**config.mk**
```make
export PLATFORM = ihp-sg13g2
export DESIGN_NAME = lut_log_scale
export DESIGN_NICKNAME = d
export VERILOG_FILES = /design/src/rtl/lut_log_scale.sv
export SDC_FILE = /design/constraint.sdc
export NUM_CORES = 1
export LEC_CHECK = 0
export BUFFER_PORTS_ARGS = -buffer_cell sg13g2_buf_2
export CAP_MARGIN = 10
export CORE_AREA = 24 24 87 90
export CTS_CLUSTER_SIZE = 5
export DETAILED_ROUTE_END_ITERATION = 16
export DIE_AREA = 0 0 111 114
export GPL_TIMING_DRIVEN = 0
export PLACE_DENSITY_LB_ADDON = 0.1
export SETUP_SLACK_MARGIN = 0.05
export SYNTH_ARGS = -nofsm -noshare
export SYNTH_HDL_FRONTEND = slang
export SYNTH_SLANG_ARGS = --single-unit
```
**constraint.sdc**
```tcl
create_clock -name clk -period 3.6 [get_ports clk]
set_input_delay 0 -clock clk [delete_from_list [all_inputs] [get_ports clk]]
set_output_delay 0 -clock clk [all_outputs]
set_load 0.02 [all_outputs]
```
**src/rtl/lut_log_scale.sv**
```systemverilog
// Serial threshold search mapping an unsigned Q4.4 magnitude to a saturated floor(ln(x)) code,
// with valid/ready handshakes on the input and result sides.
module lut_log_scale #(
  parameter int DATA_W  = 8,
  parameter int EXP_W   = 4,
  parameter int MIN_EXP = -3,
  parameter int MAX_EXP = 2
) (
  input  logic              clk,
  input  logic              rst_n,
  input  logic              in_valid,
  output logic              in_ready,
  input  logic [DATA_W-1:0] in_data,
  output logic              out_valid,
  input  logic              out_ready,
  output logic [EXP_W-1:0]  log_int,
  output logic              zero,
  output logic              sat
);

  typedef enum logic [1:0] {
    IDLE   = 2'd0,
    SEARCH = 2'd1,
    DONE   = 2'd2
  } state_e;

  localparam logic [EXP_W-1:0] MIN_CODE = EXP_W'(MIN_EXP);
  localparam logic [EXP_W-1:0] MAX_CODE = EXP_W'(MAX_EXP);

  state_e              state_q, state_d;
  logic [2:0]          idx_q, idx_d;
  logic [DATA_W-1:0]   x_q, x_d;
  logic                in_ready_q, in_ready_d;
  logic                out_valid_q, out_valid_d;
  logic [EXP_W-1:0]    log_int_q, log_int_d;
  logic                zero_q, zero_d;
  logic                sat_q, sat_d;
  logic                hit_s;

  // Thresholds are round(16*e^(i-2)) in Q4.4.
  function automatic logic [DATA_W-1:0] thr(input logic [2:0] i);
    case (i)
      3'd0:    thr = DATA_W'(8'd2);
      3'd1:    thr = DATA_W'(8'd6);
      3'd2:    thr = DATA_W'(8'd16);
      3'd3:    thr = DATA_W'(8'd43);
      default: thr = DATA_W'(8'd118);
    endcase
  endfunction

  // Next-state and result computation for the handshake/search FSM.
  always_comb begin
    state_d     = state_q;
    idx_d       = idx_q;
    x_d         = x_q;
    in_ready_d  = in_ready_q;
    out_valid_d = out_valid_q;
    log_int_d   = log_int_q;
    zero_d      = zero_q;
    sat_d       = sat_q;
    hit_s       = (x_q >= thr(idx_q));
    case (state_q)
      IDLE: begin
        if (in_valid && in_ready_q) begin
          x_d        = in_data;
          idx_d      = 3'd0;
          zero_d     = (in_data == {DATA_W{1'b0}});
          in_ready_d = 1'b0;
          state_d    = SEARCH;
        end else begin
          // in_ready comes up on the first edge after reset release.
          in_ready_d = 1'b1;
        end
      end
      SEARCH: begin
        if (hit_s) begin
          if (idx_q == 3'd4) begin
            log_int_d   = MAX_CODE;
            sat_d       = 1'b1;
            out_valid_d = 1'b1;
            state_d     = DONE;
          end else begin
            idx_d = idx_q + 3'd1;
          end
        end else begin
          log_int_d   = MIN_CODE + EXP_W'(idx_q);
          sat_d       = 1'b0;
          out_valid_d = 1'b1;
          state_d     = DONE;
        end
      end
      DONE: begin
        if (out_ready) begin
          out_valid_d = 1'b0;
          in_ready_d  = 1'b1;
          state_d     = IDLE;
        end else begin
          out_valid_d = 1'b1;
        end
      end
      default: begin
        state_d     = IDLE;
        idx_d       = 3'd0;
        in_ready_d  = 1'b0;
        out_valid_d = 1'b0;
      end
    endcase
  end

  // State and output registers; reset discards any in-flight search.
  always_ff @(posedge clk or negedge rst_n) begin
    if (!rst_n) begin
      state_q     <= IDLE;
      idx_q       <= 3'd0;
      x_q         <= {DATA_W{1'b0}};
      in_ready_q  <= 1'b0;
      out_valid_q <= 1'b0;
      log_int_q   <= {EXP_W{1'b0}};
      zero_q      <= 1'b0;
      sat_q       <= 1'b0;
    end else begin
      state_q     <= state_d;
      idx_q       <= idx_d;
      x_q         <= x_d;
      in_ready_q  <= in_ready_d;
      out_valid_q <= out_valid_d;
      log_int_q   <= log_int_d;
      zero_q      <= zero_d;
      sat_q       <= sat_d;
    end
  end

  assign in_ready  = in_ready_q;
  assign out_valid = out_valid_q;
  assign log_int   = log_int_q;
  assign zero      = zero_q;
  assign sat       = sat_q;

endmodule

```
==> Yosys cells after proc, flatten, opt, wreduce, memory -nomap -nowiden <==
Index checks and enable logic that the tools add are counted.
{ "totals": {"out_inout_bits": 8, "romBits": 0, "elab_cells": 56, "ram_bits": 0, "regBits": 21, "memories": 0, "latch_bits": 0} }
{ "classes": {"eq_ne": 12, "n_reduce_logical": 10, "multipliers": 0, "n_div": 0, "n_lt_le_gt_ge": 1, "add_sub_neg": 2, "muxes": 20, "shift": 0, "bitwise_logic": 3} }
{ "op_table": {"columns": ["cell", "count"], "rows": [
  ["$pmux 7 s4", 1],
  ["$mux 3", 3],
  ["$pmux 3 s3", 1],
  ["$ge 8x8->1", 1],
  ["$logic_not 8->1", 1],
  ["$mux 2", 4],
  ["$mux 4", 2],
  ["$ne 2x2->1 const B", 4],
  ["$reduce_and 2->1", 4],
  ["$eq 3x2->1 const B", 2],
  ["$mux 1", 6],
  ["$pmux 1 s3", 2],
  ["$pmux 2 s3", 1],
  ["$add 4x3->4 const A", 1],
  ["$reduce_and 4->1", 1],
  ["$add 3x1->3 const B", 1],
  ["$eq 3x1->1 const B", 1],
  ["$eq 3x3->1 const B", 1],
  ["$logic_not 3->1", 1],
  ["$ne 3x3->1 const B", 1],
  ["$not 1->1", 3],
  ["$reduce_and 3->1", 1],
  ["$eq 2x1->1 const B", 1],
  ["$eq 2x2->1 const B", 1],
  ["other kinds (3)", 3]
]} }

==> Longest topological paths before layout <==
Gate-level depths: netlist of the first run.
{ "logic_depth": {"depth_word": 5, "depth_mapped": 9, "mapped_depth_nobuf": 7} }

==> Worst setup path before layout of the first run <==
No wires, ideal clock.
{ "synth_timing": {"path_kind": "register -> register", "from": "reg idx_q[0]", "to": "reg log_int_q[0], in the netlist log_int[0]", "path_stages_with_launch": 10, "path_buffers": 2, "setup_ns": 0.119, "setup_slack_ns": 2.295, "arrival_ns": 1.186, "path_cell_list": "dfrbpq_1 > buf_8 > mux2_1 > nor2_2 > o21ai_1 > a221oi_1 > or2_1 > buf_4 > o21ai_1 > a21o_1"} }
{ "synth_between": {"elab_chain_cells": 5, "elab_cells_between_ends": 11} }
{ "synth_lines": {"columns": ["element", "line", "source"], "rows": [
  ["start, declared", "31", "logic [2:0] idx_q, idx_d;"],
  ["start signal, assigned", "123", "idx_q <= idx_d;"],
  ["$eq 3x2->1, or another cell as far along", "42", "case (i)"],
  ["$pmux 7 s4", "42", null],
  ["$ge 8x8->1", "61", "hit_s = (x_q >= thr(idx_q));"],
  ["$ne 2x1->1 (no line)", null, null],
  ["$reduce_and 2->1 (no line)", null, null],
  ["end signal, assigned", "118", "log_int_q <= {EXP_W{1'b0}};"],
  ["end signal, assigned", "127", "log_int_q <= log_int_d;"],
  ["end, declared", "35", "logic [EXP_W-1:0] log_int_q, log_int_d;"]
]} }
Several ways; a longest one is shown, not always the timed one.
A chain may end at the register's enable or synchronous reset.

==> Worst setup path after layout of the first run <==
{ "layout_timing": {"from": "reg idx_q[0]", "to": "reg log_int_q[2], in the netlist log_int[2]"} }
Same word-level chain as after synthesis.

==> results of run 1 <==
==> metal layers <==
layer	wire length, µm	up-vias	track usage (%)
Metal1	-	560	-
Metal3	1830	48	7.445
Metal5	0	-	0
Metal2	2125	475	13.11
Metal4	184	0	0
==> cell families (layout without fill, tap and decap cells) <==
group	count (synthesis)	count (layout)	synth area share, %
simple gates	55	55	23.23
compound gates	30	30	15.07
flops	21	21	49.14
buf+inv	14	59	5.633
mux	8	8	6.933
==> Yosys cell counts <==
cell / number
a221oi_1: 2
nor3_1: 4
o21ai_1: 13
a22oi_1: 4
nand2_2: 1
buf_8: 1
a21oi_1: 4
nand2_1: 10
nor4_1: 6
nor2b_1: 2
nor2_1: 11
and3_1: 1
a21o_1: 7
buf_4: 2
dfrbpq_1: 21
nand2b_1: 8
nand3_1: 5
inv_1: 8
mux2_1: 8
or2_1: 2
nand4_1: 4
nor2_2: 1
buf_1: 3
==> report_power, final <==
part	total, W	switching (W)	internal (W)
logic	0.000378	0.000198	0.000180
registers	0.000505	0.0000530	0.000451
clock network	0.0000811	0.0000508	0.0000302
==> worst max-delay path by stage <==
stage          startpoint         end
2_1_floorplan    idx_q[0]  log_int[0]
3_3_place_gp     idx_q[0]  log_int[0]
3_5_place_dp     idx_q[0]  log_int[0]
4_1_cts          idx_q[0]  log_int[0]
5_1_grt          idx_q[1]  log_int[2]
6_report         idx_q[0]  log_int[2]
==> final cells by class <==
type	count	area [µm²]
inverters	8	43.55
repair buffers	37	384.7
fillers	199	1263
multi-input cells	93	947.1
clock buffers	5	45.36
flip-flops and latches	21	1029
clock inverters	3	16.33
plain buffers	6	74.39
==> worst max-delay path: stages, from the launching register on <==
cell	delay (ns)
dfrbpq_1	0.20
buf_8	0.08
buf_1	0.18
mux2_1	0.21
nor2_2	0.05
o21ai_1	0.07
a221oi_1	0.27
nor2_1	0.23
nor4_1	0.18
nor4_1	0.08
==> what timing repair did <==
item	CTS	global route
endpoints found under the setup margin	0	0
hold buffers	9	0
hold endpoints to repair	11	0
==> per-stage QoR <==
step                total power, W  std cells  utilization [%]  hold slack [ns]  cell area, µm²
floorplan                0.0007707        128                -          0.09557            2094
global placement         0.0008571        147            59.59           0.1721            2266
detailed placement       0.0008806        156            61.31           0.1774            2332
CTS                      0.0009663        173            66.79          0.03112            2540
global route              0.001032        173            66.79          0.03602            2540
finish                   0.0009635        173            66.79          0.03522            2540
==> registers in the layout, summed over array words and instances, names as in the netlist <==
name and flops:
in_ready 1, log_int 4, zero 1, sat 1, out_valid 1, state_q 2
x_q 8, idx_q 3
==> results.py, run 1 <==
metrics = {
    "sta": {
        "finalHoldViolCount": 0,
        "post-route-period-util_pct": 46.35,
        "min_period_ns": 1.669,
        "slew_headroom_pct": 84.42,
        "rsz0062_at_grt": "false",
        "worstMarginPinSlew_ns": 0.3907,
        "drv_fanout": 0,
        "setup_tns_ns": 0,
        "timing.final.max_slew_violations": 0,
        "max_freq_mhz": 599.3,
        "fin_ws_ns": 1.932,
        "clock_skew_ns": 0.007007,
        "setup_violations": 0,
    },
    "worst_setup_path": {
        "critPathArrivalTime_ns": 1.75,
        "critPathLaunchType": "flip-flop",
        "endpoint_kind": "flip-flop",
        "worstRegToRegCells": 9,
        "required_ns": 3.68,
        "regToRegSetupSlack_ns": 1.93,
        "cp_max_fo": 8,
        "worst-setup-path-type": "reg2reg",
        "worstReg2RegStart": "idx_q[0]",
        "rr_endpoint": "log_int[2]",
    },
    "cells_and_area": {
        "synthToLayoutAreaGrowth_pct": 21.32,
        "mostFrequentLayoutCell": "buf_2",
        "layout-drive-gt1-share_pct": 16.76,
        "n_antenna_cell": 0,
        "final_nets": 184,
        "final_cell_mix": "24 x buf_2, 21 x dfrbpq_1, 13 x o21ai_1",
    },
    "clock_network": {
        "cts.clk_slew.worst_paths_ns": 0.06,
        "cts_tree": "built",
        "clk_path_buf_depth": 2,
        "clk_latency_ns": 0.20,
        "ctsResizeCount": 0,
        "cts-buffers-inserted": 5,
        "cts_htree_levels": 2,
        "cts.sinks": 21,
        "cts_root_buf": "buf_2",
        "postCtsSetupBuffers": 0,
    },
    "placement": {
        "gp_congestion": 0.4983,
        "post-place-ws_ns": 1.962,
        "post-dp-hpwl_um": 3102,
        "portBuffers": 19,
    },
    "worst_hold_path": {
        "hp-start": "out_ready",
        "hold_path_class": "in2reg",
        "min_to": "state_q[1]",
        "hold_depth": 4,
    },
    "die": {
        "core_um2": 3803,
        "die_w_um": 111,
        "die_area_um2": 12650,
        "start_util_pct": 55.06,
        "io_pins": 20,
        "num_tap_cells": 0,
        "dieHeight_um": 114,
        "rows": 16,
    },
    "job": {
        "cap_violations": 0,
    },
    "synthesis": {
        "ys_warn_count": 1,
        "synth_area_um2": 2094,
        "synth_seq_area_share_pct": 49.14,
        "ys_ff_latch": 21,
        "syn_area_per_cell_um2": 16.36,
        "ys_types": 23,
        "yosys.area.top_type": "dfrbpq_1",
        "syn-num-nets": 140,
        "synth_top_area_share_pct": 49.14,
        "syn_inst": 128,
        "synth_area_leaders": "dfrbpq_1 49%, mux2_1 6.9%, o21ai_1 5.6%",
    },
    "route": {
        "drt-pass1-iter-count": 4,
        "wirelength_um": 4140,
        "antenna_left": 0,
        "avgViaCountPerCell": 6.260,
        "routedWlPerCell_um": 23.93,
        "drcViolationCount": 0,
        "drtIter0Drc": 87,
        "via_count": 1083,
    },
    "pwr": {
        "p_per_area_nw_per_um2": 379.3,
        "p_leak_nw": 92.89,
        "ir_drop_mv": 2.923,
    },
    "grt": {
        "grt_pass1_vias": 1104,
        "grt_max_degree": 9,
        "grt_overflow": 0,
        "grt_pass1_wl_um": 6760,
        "track_usage_pct": 4.947,
        "antenna_found_initial": 0,
    },
    "outcome": {
        "status": "complete, no violations",
    },
}
(Power assumes the default switching activity.)
==> run 2: changes to the inputs <==
--- a/config.mk
+++ b/config.mk
@@ -5,12 +5,13 @@
 export SDC_FILE = /design/constraint.sdc
 export NUM_CORES = 1
 export LEC_CHECK = 0
+export ABC_AREA = 1
 export BUFFER_PORTS_ARGS = -buffer_cell sg13g2_buf_2
 export CAP_MARGIN = 10
-export CORE_AREA = 24 24 87 90
+export CORE_AREA = 24 24 89 92
 export CTS_CLUSTER_SIZE = 5
 export DETAILED_ROUTE_END_ITERATION = 16
-export DIE_AREA = 0 0 111 114
+export DIE_AREA = 0 0 113 116
 export GPL_TIMING_DRIVEN = 0
 export PLACE_DENSITY_LB_ADDON = 0.1
 export SETUP_SLACK_MARGIN = 0.05
==> constraint.sdc (replaced) <==
create_clock -name clk -period 1.5 [get_ports clk]
set_input_delay 0 -clock clk [delete_from_list [all_inputs] [get_ports clk]]
set_output_delay 0 -clock clk [all_outputs]
set_load 0.02 [all_outputs]
==> run 2 against run 1 <==
  * Via count fell by 8.9%
  * First-iteration DRC count is 52% lower
  * Clock skew fell by 0.00090 ns
  * Global-route usage shrank 0.82 points
  * Sequential share of layout area rose by 1.3 points
  * Maximum frequency is 26% higher
  * Sequential cell count stayed put
  * Clock-buffer cell count unchanged
  * Cell count increased by 3.5%
==> results.py, run 2 <==
metrics = {
    "synthesis": {
        "syn_inst": 133,
        "synth-main-ff-cell": "dfrbpq_1",
        "ys_ff_latch": 21,
        "netlist_top_cells_count": "21 x dfrbpq_1, 20 x nand2_1, 18 x inv_1",
        "syn_area_per_cell_um2": 14.99,
        "syn-num-nets": 145,
        "synth_area_leaders": "dfrbpq_1 52%, nand2_2 7.6%, nand2_1 7.3%",
        "ys_types": 22,
        "synth_area_um2": 1994,
        "yosysMostFrequentCell": "dfrbpq_1",
        "yosys.area.top_type": "dfrbpq_1",
        "ys_warn_count": 1,
        "synth_seq_area_share_pct": 51.59,
        "synth_top_area_share_pct": 51.59,
    },
    "route": {
        "antenna_left": 0,
        "drtIter0Drc": 42,
        "avgViaCountPerCell": 5.514,
        "wirelength_um": 3718,
        "drt-pass1-iter-count": 4,
        "via_count": 987,
        "drcViolationCount": 0,
        "routedWlPerCell_um": 20.77,
    },
    "pwr": {
        "p_per_area_nw_per_um2": 880.6,
        "ir_drop_mv": 9.396,
        "p_leak_nw": 120.5,
        "totalPowerFinal_w": 0.002181,
    },
    "sta": {
        "clock_skew_ns": 0.006103,
        "min_period_ns": 1.321,
        "drv_fanout": 0,
        "rsz0062_at_grt": "false",
        "max_freq_mhz": 756.9,
        "setup_violations": 0,
        "timing.final.max_slew_violations": 0,
        "post-route-period-util_pct": 88.08,
        "setup_tns_ns": 0,
        "finalHoldViolCount": 0,
        "worstMarginPinSlew_ns": 0.2822,
        "slew_headroom_pct": 88.75,
    },
    "placement": {
        "portBuffers": 19,
        "post-dp-hpwl_um": 2833,
        "gp_congestion": 0.5025,
        "placed_area_um2": 2217,
    },
    "grt": {
        "antenna_found_initial": 0,
        "grt_overflow": 0,
        "grt_pass1_wl_um": 6004,
        "grt_pass1_vias": 1018,
        "track_usage_pct": 4.129,
        "grt_max_degree": 9,
    },
    "die": {
        "rows": 17,
        "io_pins": 20,
        "die_w_um": 113,
        "core_um2": 4164,
        "num_tap_cells": 0,
        "die_area_um2": 13110,
        "dieHeight_um": 116,
        "start_util_pct": 47.89,
    },
    "clock_network": {
        "cts_htree_levels": 2,
        "cts.sinks": 21,
        "cts.clk_slew.worst_paths_ns": 0.07,
        "cts-buffers-inserted": 5,
        "cts_tree": "built",
        "cts_root_buf": "buf_2",
        "clk_path_buf_depth": 2,
        "clk_latency_ns": 0.20,
    },
    "worst_setup_path": {
        "required_ns": 1.58,
        "critPathLaunchType": "flip-flop",
        "critPathArrivalTime_ns": 1.40,
        "endpoint_kind": "flip-flop",
        "cp_max_fo": 8,
        "worst-setup-path-type": "reg2reg",
    },
    "cells_and_area": {
        "largest_reg_flops": 8,
        "multiInputGateArea_um2": 807.4,
        "regArea_um2": 1034,
        "final_nets": 190,
        "nFillCells": 230,
        "postLayoutCellArea_um2": 2477,
        "largest_register": "x_q",
        "mostFrequentLayoutCell": "buf_2",
        "synthToLayoutAreaGrowth_pct": 24.20,
        "layout-drive-gt1-share_pct": 27.37,
        "n_antenna_cell": 0,
        "final_cell_mix": "24 x buf_2, 21 x inv_1, 20 x nand2_1",
    },
    "job": {
        "cap_violations": 0,
    },
    "worst_hold_path": {
        "hold_path_class": "in2reg",
    },
    "outcome": {
        "status": "complete, no violations",
    },
}
run 2: changes by cell type after synthesis, moves of 5 or more:
cell,delta
a21o_1,-7
nand2_2,+13
inv_1,+10
nor4_1,-5
nand2b_1,-6
mux2_1,-8
a21oi_1,+5
nand2_1,+10
run 2: metrics by stage:
stage	hold WS (ns)	instances	setup WS (ns)	util, %
final	0.02475	179	0.1788	59.48
after global routing	0.03423	179	0.06957	59.48
after CTS	0.02646	175	0.06692	58.08
after detailed placement	0.1804	159	-0.05188	53.25
after global placement	0.1743	152	0.1915	52.03
after floorplan	0.09701	133	0.3398	-
run 2: cell families (layout without fill, tap and decap cells):
kind of cell / after synthesis / count (layout) / synth area share (%)
buffers and inverters: 22 / 68 / 7.917
AO/OA/AOI/OAI: 22 / 22 / 10.19
flip-flops: 21 / 21 / 51.59
AND/OR/NAND/NOR: 67 / 67 / 29.57
XOR/XNOR: 1 / 1 / 0.7280
run 2: path summary, 6_finish.rpt:
check | end | start | slack, ns | cells after the start
worst max-delay path | idx_q[0] | idx_q[2] | 0.18 | 18
worst min-delay path | state_q[1] | out_ready | 0.02 | 3
worst max register to register | idx_q[0] | idx_q[2] | 0.18 | 18
worst min register to register | log_int[2] | log_int[2] | 0.30 | 2
max in group asynchronous | log_int[1] | rst_n | 1.01 | 3
min in group asynchronous | log_int[3] | rst_n | 0.18 | 2
run 2: power breakdown:
group          total [W]  switching (W)  internal, W
Combinational   0.000803       0.000467     0.000336
Clock           0.000198       0.000125    0.0000727
Sequential       0.00118      0.0000889      0.00109
run 2: layout make-up:
class	instances	share of cell area, %
inverters	20	5.128
clock inverters	3	0.6593
flip-flops and latches	21	41.76
multi-input cells	90	32.60
plain buffers	2	1.245
clock buffers	5	1.831
repair buffers	38	16.78
run 2: worst max-delay path, cell delays in order (launching register included):
cell      delay, ns
dfrbpq_2       0.20
buf_8          0.08
buf_8          0.08
nor2_2         0.08
nand2_2        0.06
nand2_2        0.04
nand2_2        0.05
nand2_2        0.04
nand2_2        0.05
nand2_2        0.03
nand2_2        0.04
nand2_2        0.03
nand2_2        0.07
nand2_2        0.04
nand2_2        0.07
buf_8          0.10
nand2_2        0.04
nand2_1        0.06
nand2_1        0.03
run 2: layer usage:
| metal | track usage (%) | vias up | routed length [µm] | part of all wire, % |
|---|---|---|---|---|
| Metal2 | 10.30 | 438 | 2033 | 55 |
| Metal3 | 6.467 | 19 | 1600 | 43 |
| Metal4 | 0.1055 | 0 | 84 | 2.3 |
| Metal5 | 0 | - | 0 | 0 |
| Metal1 | - | 530 | - | - |
run 2: timing repair:
| action | 4_1_cts | 5_1_grt |
|---|---|---|
| hold endpoints to repair | 8 | 0 |
| gates cloned | 0 | 0 |
| pin swaps | 0 | 1 |
| endpoints found under the setup margin | 8 | 8 |
| gates resized for setup | 3 | 6 |
| hold buffers | 8 | 0 |
| setup buffers | 0 | 4 |
==> run 3: changes to the inputs <==
--- a/config.mk
+++ b/config.mk
@@ -8,10 +8,12 @@
 export ABC_AREA = 1
 export BUFFER_PORTS_ARGS = -buffer_cell sg13g2_buf_2
 export CAP_MARGIN = 10
-export CORE_AREA = 24 24 89 92
+export CELL_PAD_IN_SITES_DETAIL_PLACEMENT = 0
+export CELL_PAD_IN_SITES_GLOBAL_PLACEMENT = 2
+export CORE_AREA = 24 24 104 107
 export CTS_CLUSTER_SIZE = 5
 export DETAILED_ROUTE_END_ITERATION = 16
-export DIE_AREA = 0 0 113 116
+export DIE_AREA = 0 0 128 131
 export GPL_TIMING_DRIVEN = 0
 export PLACE_DENSITY_LB_ADDON = 0.1
 export SETUP_SLACK_MARGIN = 0.05
==> run 3 against run 2 <==
  * Cell count stayed put
  * Power is 1.9% higher
  * Clock skew is 0.0047 ns lower
  * Via count is 6.9% lower
  * Final area is 0.95% higher
  * Non-clock buffer count stayed put
  * Clock-buffer cell count stayed put
  * Register-to-register slack hardly changed
  * Utilization is 20 points lower
  * Critical endpoint is now idx_q[2]
  * Largest cell class unchanged
==> results.py, run 3 (synthesis gave the netlist of run 2 again) <==
metrics = {
    "pwr": {
        "p_per_area_nw_per_um2": 888.7,
        "combPwrFrac_pct": 35.4,
        "seqPwrFrac_pct": 53.1,
        "switching_share_pct": 29.95,
        "pwr-share-clk_pct": 11.5,
        "internal_power_w": 0.001556,
        "p_sw_w": 0.0006655,
        "p_leak_nw": 247.7,
        "ir_drop_mv": 3.778,
    },
    "route": {
        "antenna_left": 0,
        "drcViolationCount": 0,
        "via_count": 919,
        "routedWlPerCell_um": 20.89,
        "drt-pass1-iter-count": 4,
        "avgViaCountPerCell": 5.134,
        "drtIter0Drc": 30,
        "wirelength_um": 3739,
    },
    "grt": {
        "grt_pass1_wl_um": 6134,
        "grt_pass1_vias": 1039,
        "track_usage_pct": 3.348,
        "antenna_found_initial": 0,
        "grt_overflow": 0,
        "grt_max_degree": 9,
    },
    "cells_and_area": {
        "synthToLayoutAreaGrowth_pct": 25.39,
        "layout-drive-gt1-share_pct": 26.26,
        "n_antenna_cell": 0,
        "largest_register": "x_q",
        "final_util_pct": 39.53,
        "nFillCells": 429,
        "stdcell_count": 179,
        "mostFrequentLayoutCell": "inv_1",
        "largest_reg_flops": 8,
        "final_cell_mix": "21 x inv_1, 20 x nand2_1, 20 x dfrbpq_1",
        "final_nets": 190,
    },
    "worst_setup_path": {
        "critPathArrivalTime_ns": 1.40,
        "required_ns": 1.57,
        "critPathLaunchType": "flip-flop",
        "cp_max_fo": 8,
        "worstRegToRegCells": 17,
        "crit_end": "idx_q[2]",
        "worst-setup-path-type": "reg2reg",
        "regToRegSetupSlack_ns": 0.18,
        "rr_endpoint": "idx_q[2]",
        "crit_path_start": "idx_q[0]",
        "worstReg2RegStart": "idx_q[0]",
        "endpoint_kind": "flip-flop",
    },
    "sta": {
        "clock_skew_ns": 0.001388,
        "setup_tns_ns": 0,
        "rsz0062_at_grt": "false",
        "worstMarginPinSlew_ns": 0.2853,
        "finalHoldViolCount": 0,
        "drv_fanout": 0,
        "post-route-period-util_pct": 88.23,
        "min_period_ns": 1.323,
        "setup_violations": 0,
        "timing.final.max_slew_violations": 0,
        "max_freq_mhz": 755.6,
        "slew_headroom_pct": 88.62,
    },
    "die": {
        "rows": 21,
        "io_pins": 20,
        "die_area_um2": 16770,
        "start_util_pct": 31.53,
        "dieHeight_um": 131,
        "die_w_um": 128,
        "num_tap_cells": 0,
        "core_um2": 6325,
    },
    "clock_network": {
        "clk_latency_ns": 0.19,
        "cts.clk_slew.worst_paths_ns": 0.04,
        "cts_tree": "built",
        "cts_root_buf": "buf_4",
        "cts_htree_levels": 2,
        "clk_path_buf_depth": 2,
        "cts.sinks": 21,
        "cts-buffers-inserted": 5,
    },
    "placement": {
        "portBuffers": 19,
        "placed_cells": 159,
        "post-dp-hpwl_um": 2940,
        "gp_congestion": 0.4608,
    },
    "job": {
        "cap_violations": 0,
    },
    "worst_hold_path": {
        "hold_path_class": "in2reg",
    },
    "outcome": {
        "status": "complete, no violations",
    },
}
==> run 3: cell types whose count changed in the layout (fill, tap and decap cells not counted) <==
cell	delta
buf_2	-5
dfrbpq_2	-2
buf_4	+5
dfrbpq_1	+2
==> run 3: worst min path at each step <==
| stage | start | end | slack [ns] | cells after the start |
|---|---|---|---|---|
| 2_1_floorplan | rst_n | idx_q[0] | 0.1 | 0 |
| 3_3_place_gp | in_data[2] | x_q[2] | 0.17 | 3 |
| 3_5_place_dp | in_data[2] | x_q[2] | 0.18 | 3 |
| 4_1_cts | out_ready | state_q[1] | 0.04 | 3 |
| 5_1_grt | out_ready | state_q[1] | 0.05 | 3 |
| 6_report | out_ready | state_q[1] | 0.04 | 3 |
==> run 3: layer usage <==
metal	track usage, %	routed length, µm	up-vias
Metal1	-	-	532
Metal2	7.489	2043	379
Metal3	6.022	1685	8
Metal4	0	11	0
Metal5	0	0	-
==> run 3: stage by stage <==
stage	cell area [µm²]	total power (W)	setup slack, ns	hold WS (ns)
final	2500	0.002222	0.1766	0.04233
after global routing	2500	0.002395	0.05507	0.04942
after global placement	2166	0.001926	0.1339	0.1709
after detailed placement	2217	0.001949	-0.05709	0.1777
after CTS	2446	0.002230	0.07959	0.03680
after floorplan	1994	0.001724	0.3398	0.09701
==> run 3: repair_timing <==
action,CTS,global route
setup buffers,0,4
gates resized for setup,3,4
endpoints found under the hold margin,8,0
setup endpoints to repair,7,7
hold buffers,8,0
==> run 3: area by class of cell <==
class                           count  area, µm²  area share, %
Clock buffer                        5      72.58          2.903
Timing Repair Buffer               38      415.5          16.62
Buffer                              2      30.84          1.234
Inverter                           20      127.0          5.080
Multi-Input combinational cell     90      807.4          32.29
Sequential cell                    21       1031          41.22
Clock inverter                      3      16.33         0.6531
==> run 3: critical path: stages (launching register included) <==
cell      delay [ns]
dfrbpq_1        0.24
nand2_2         0.11
nor2_2          0.09
nand2_2         0.05
nand2_2         0.04
nand2_2         0.05
nand2_2         0.04
nand2_2         0.05
nand2_2         0.03
nand2_2         0.04
nand2_2         0.03
nand2_2         0.08
nand2_2         0.05
nand2_2         0.07
buf_8           0.10
nand2_2         0.04
nand2_1         0.06
nand2_1         0.03
==> run 3: power by group through the flow <==
stage          Combinational (W)  Sequential, W  Clock (W)
2_1_floorplan           0.000504        0.00122          0
6_report                0.000787        0.00118   0.000255
4_1_cts                 0.000778        0.00118   0.000268
5_1_grt                 0.000900        0.00120   0.000290
3_3_place_gp            0.000738        0.00119          0
3_5_place_dp            0.000756        0.00119          0
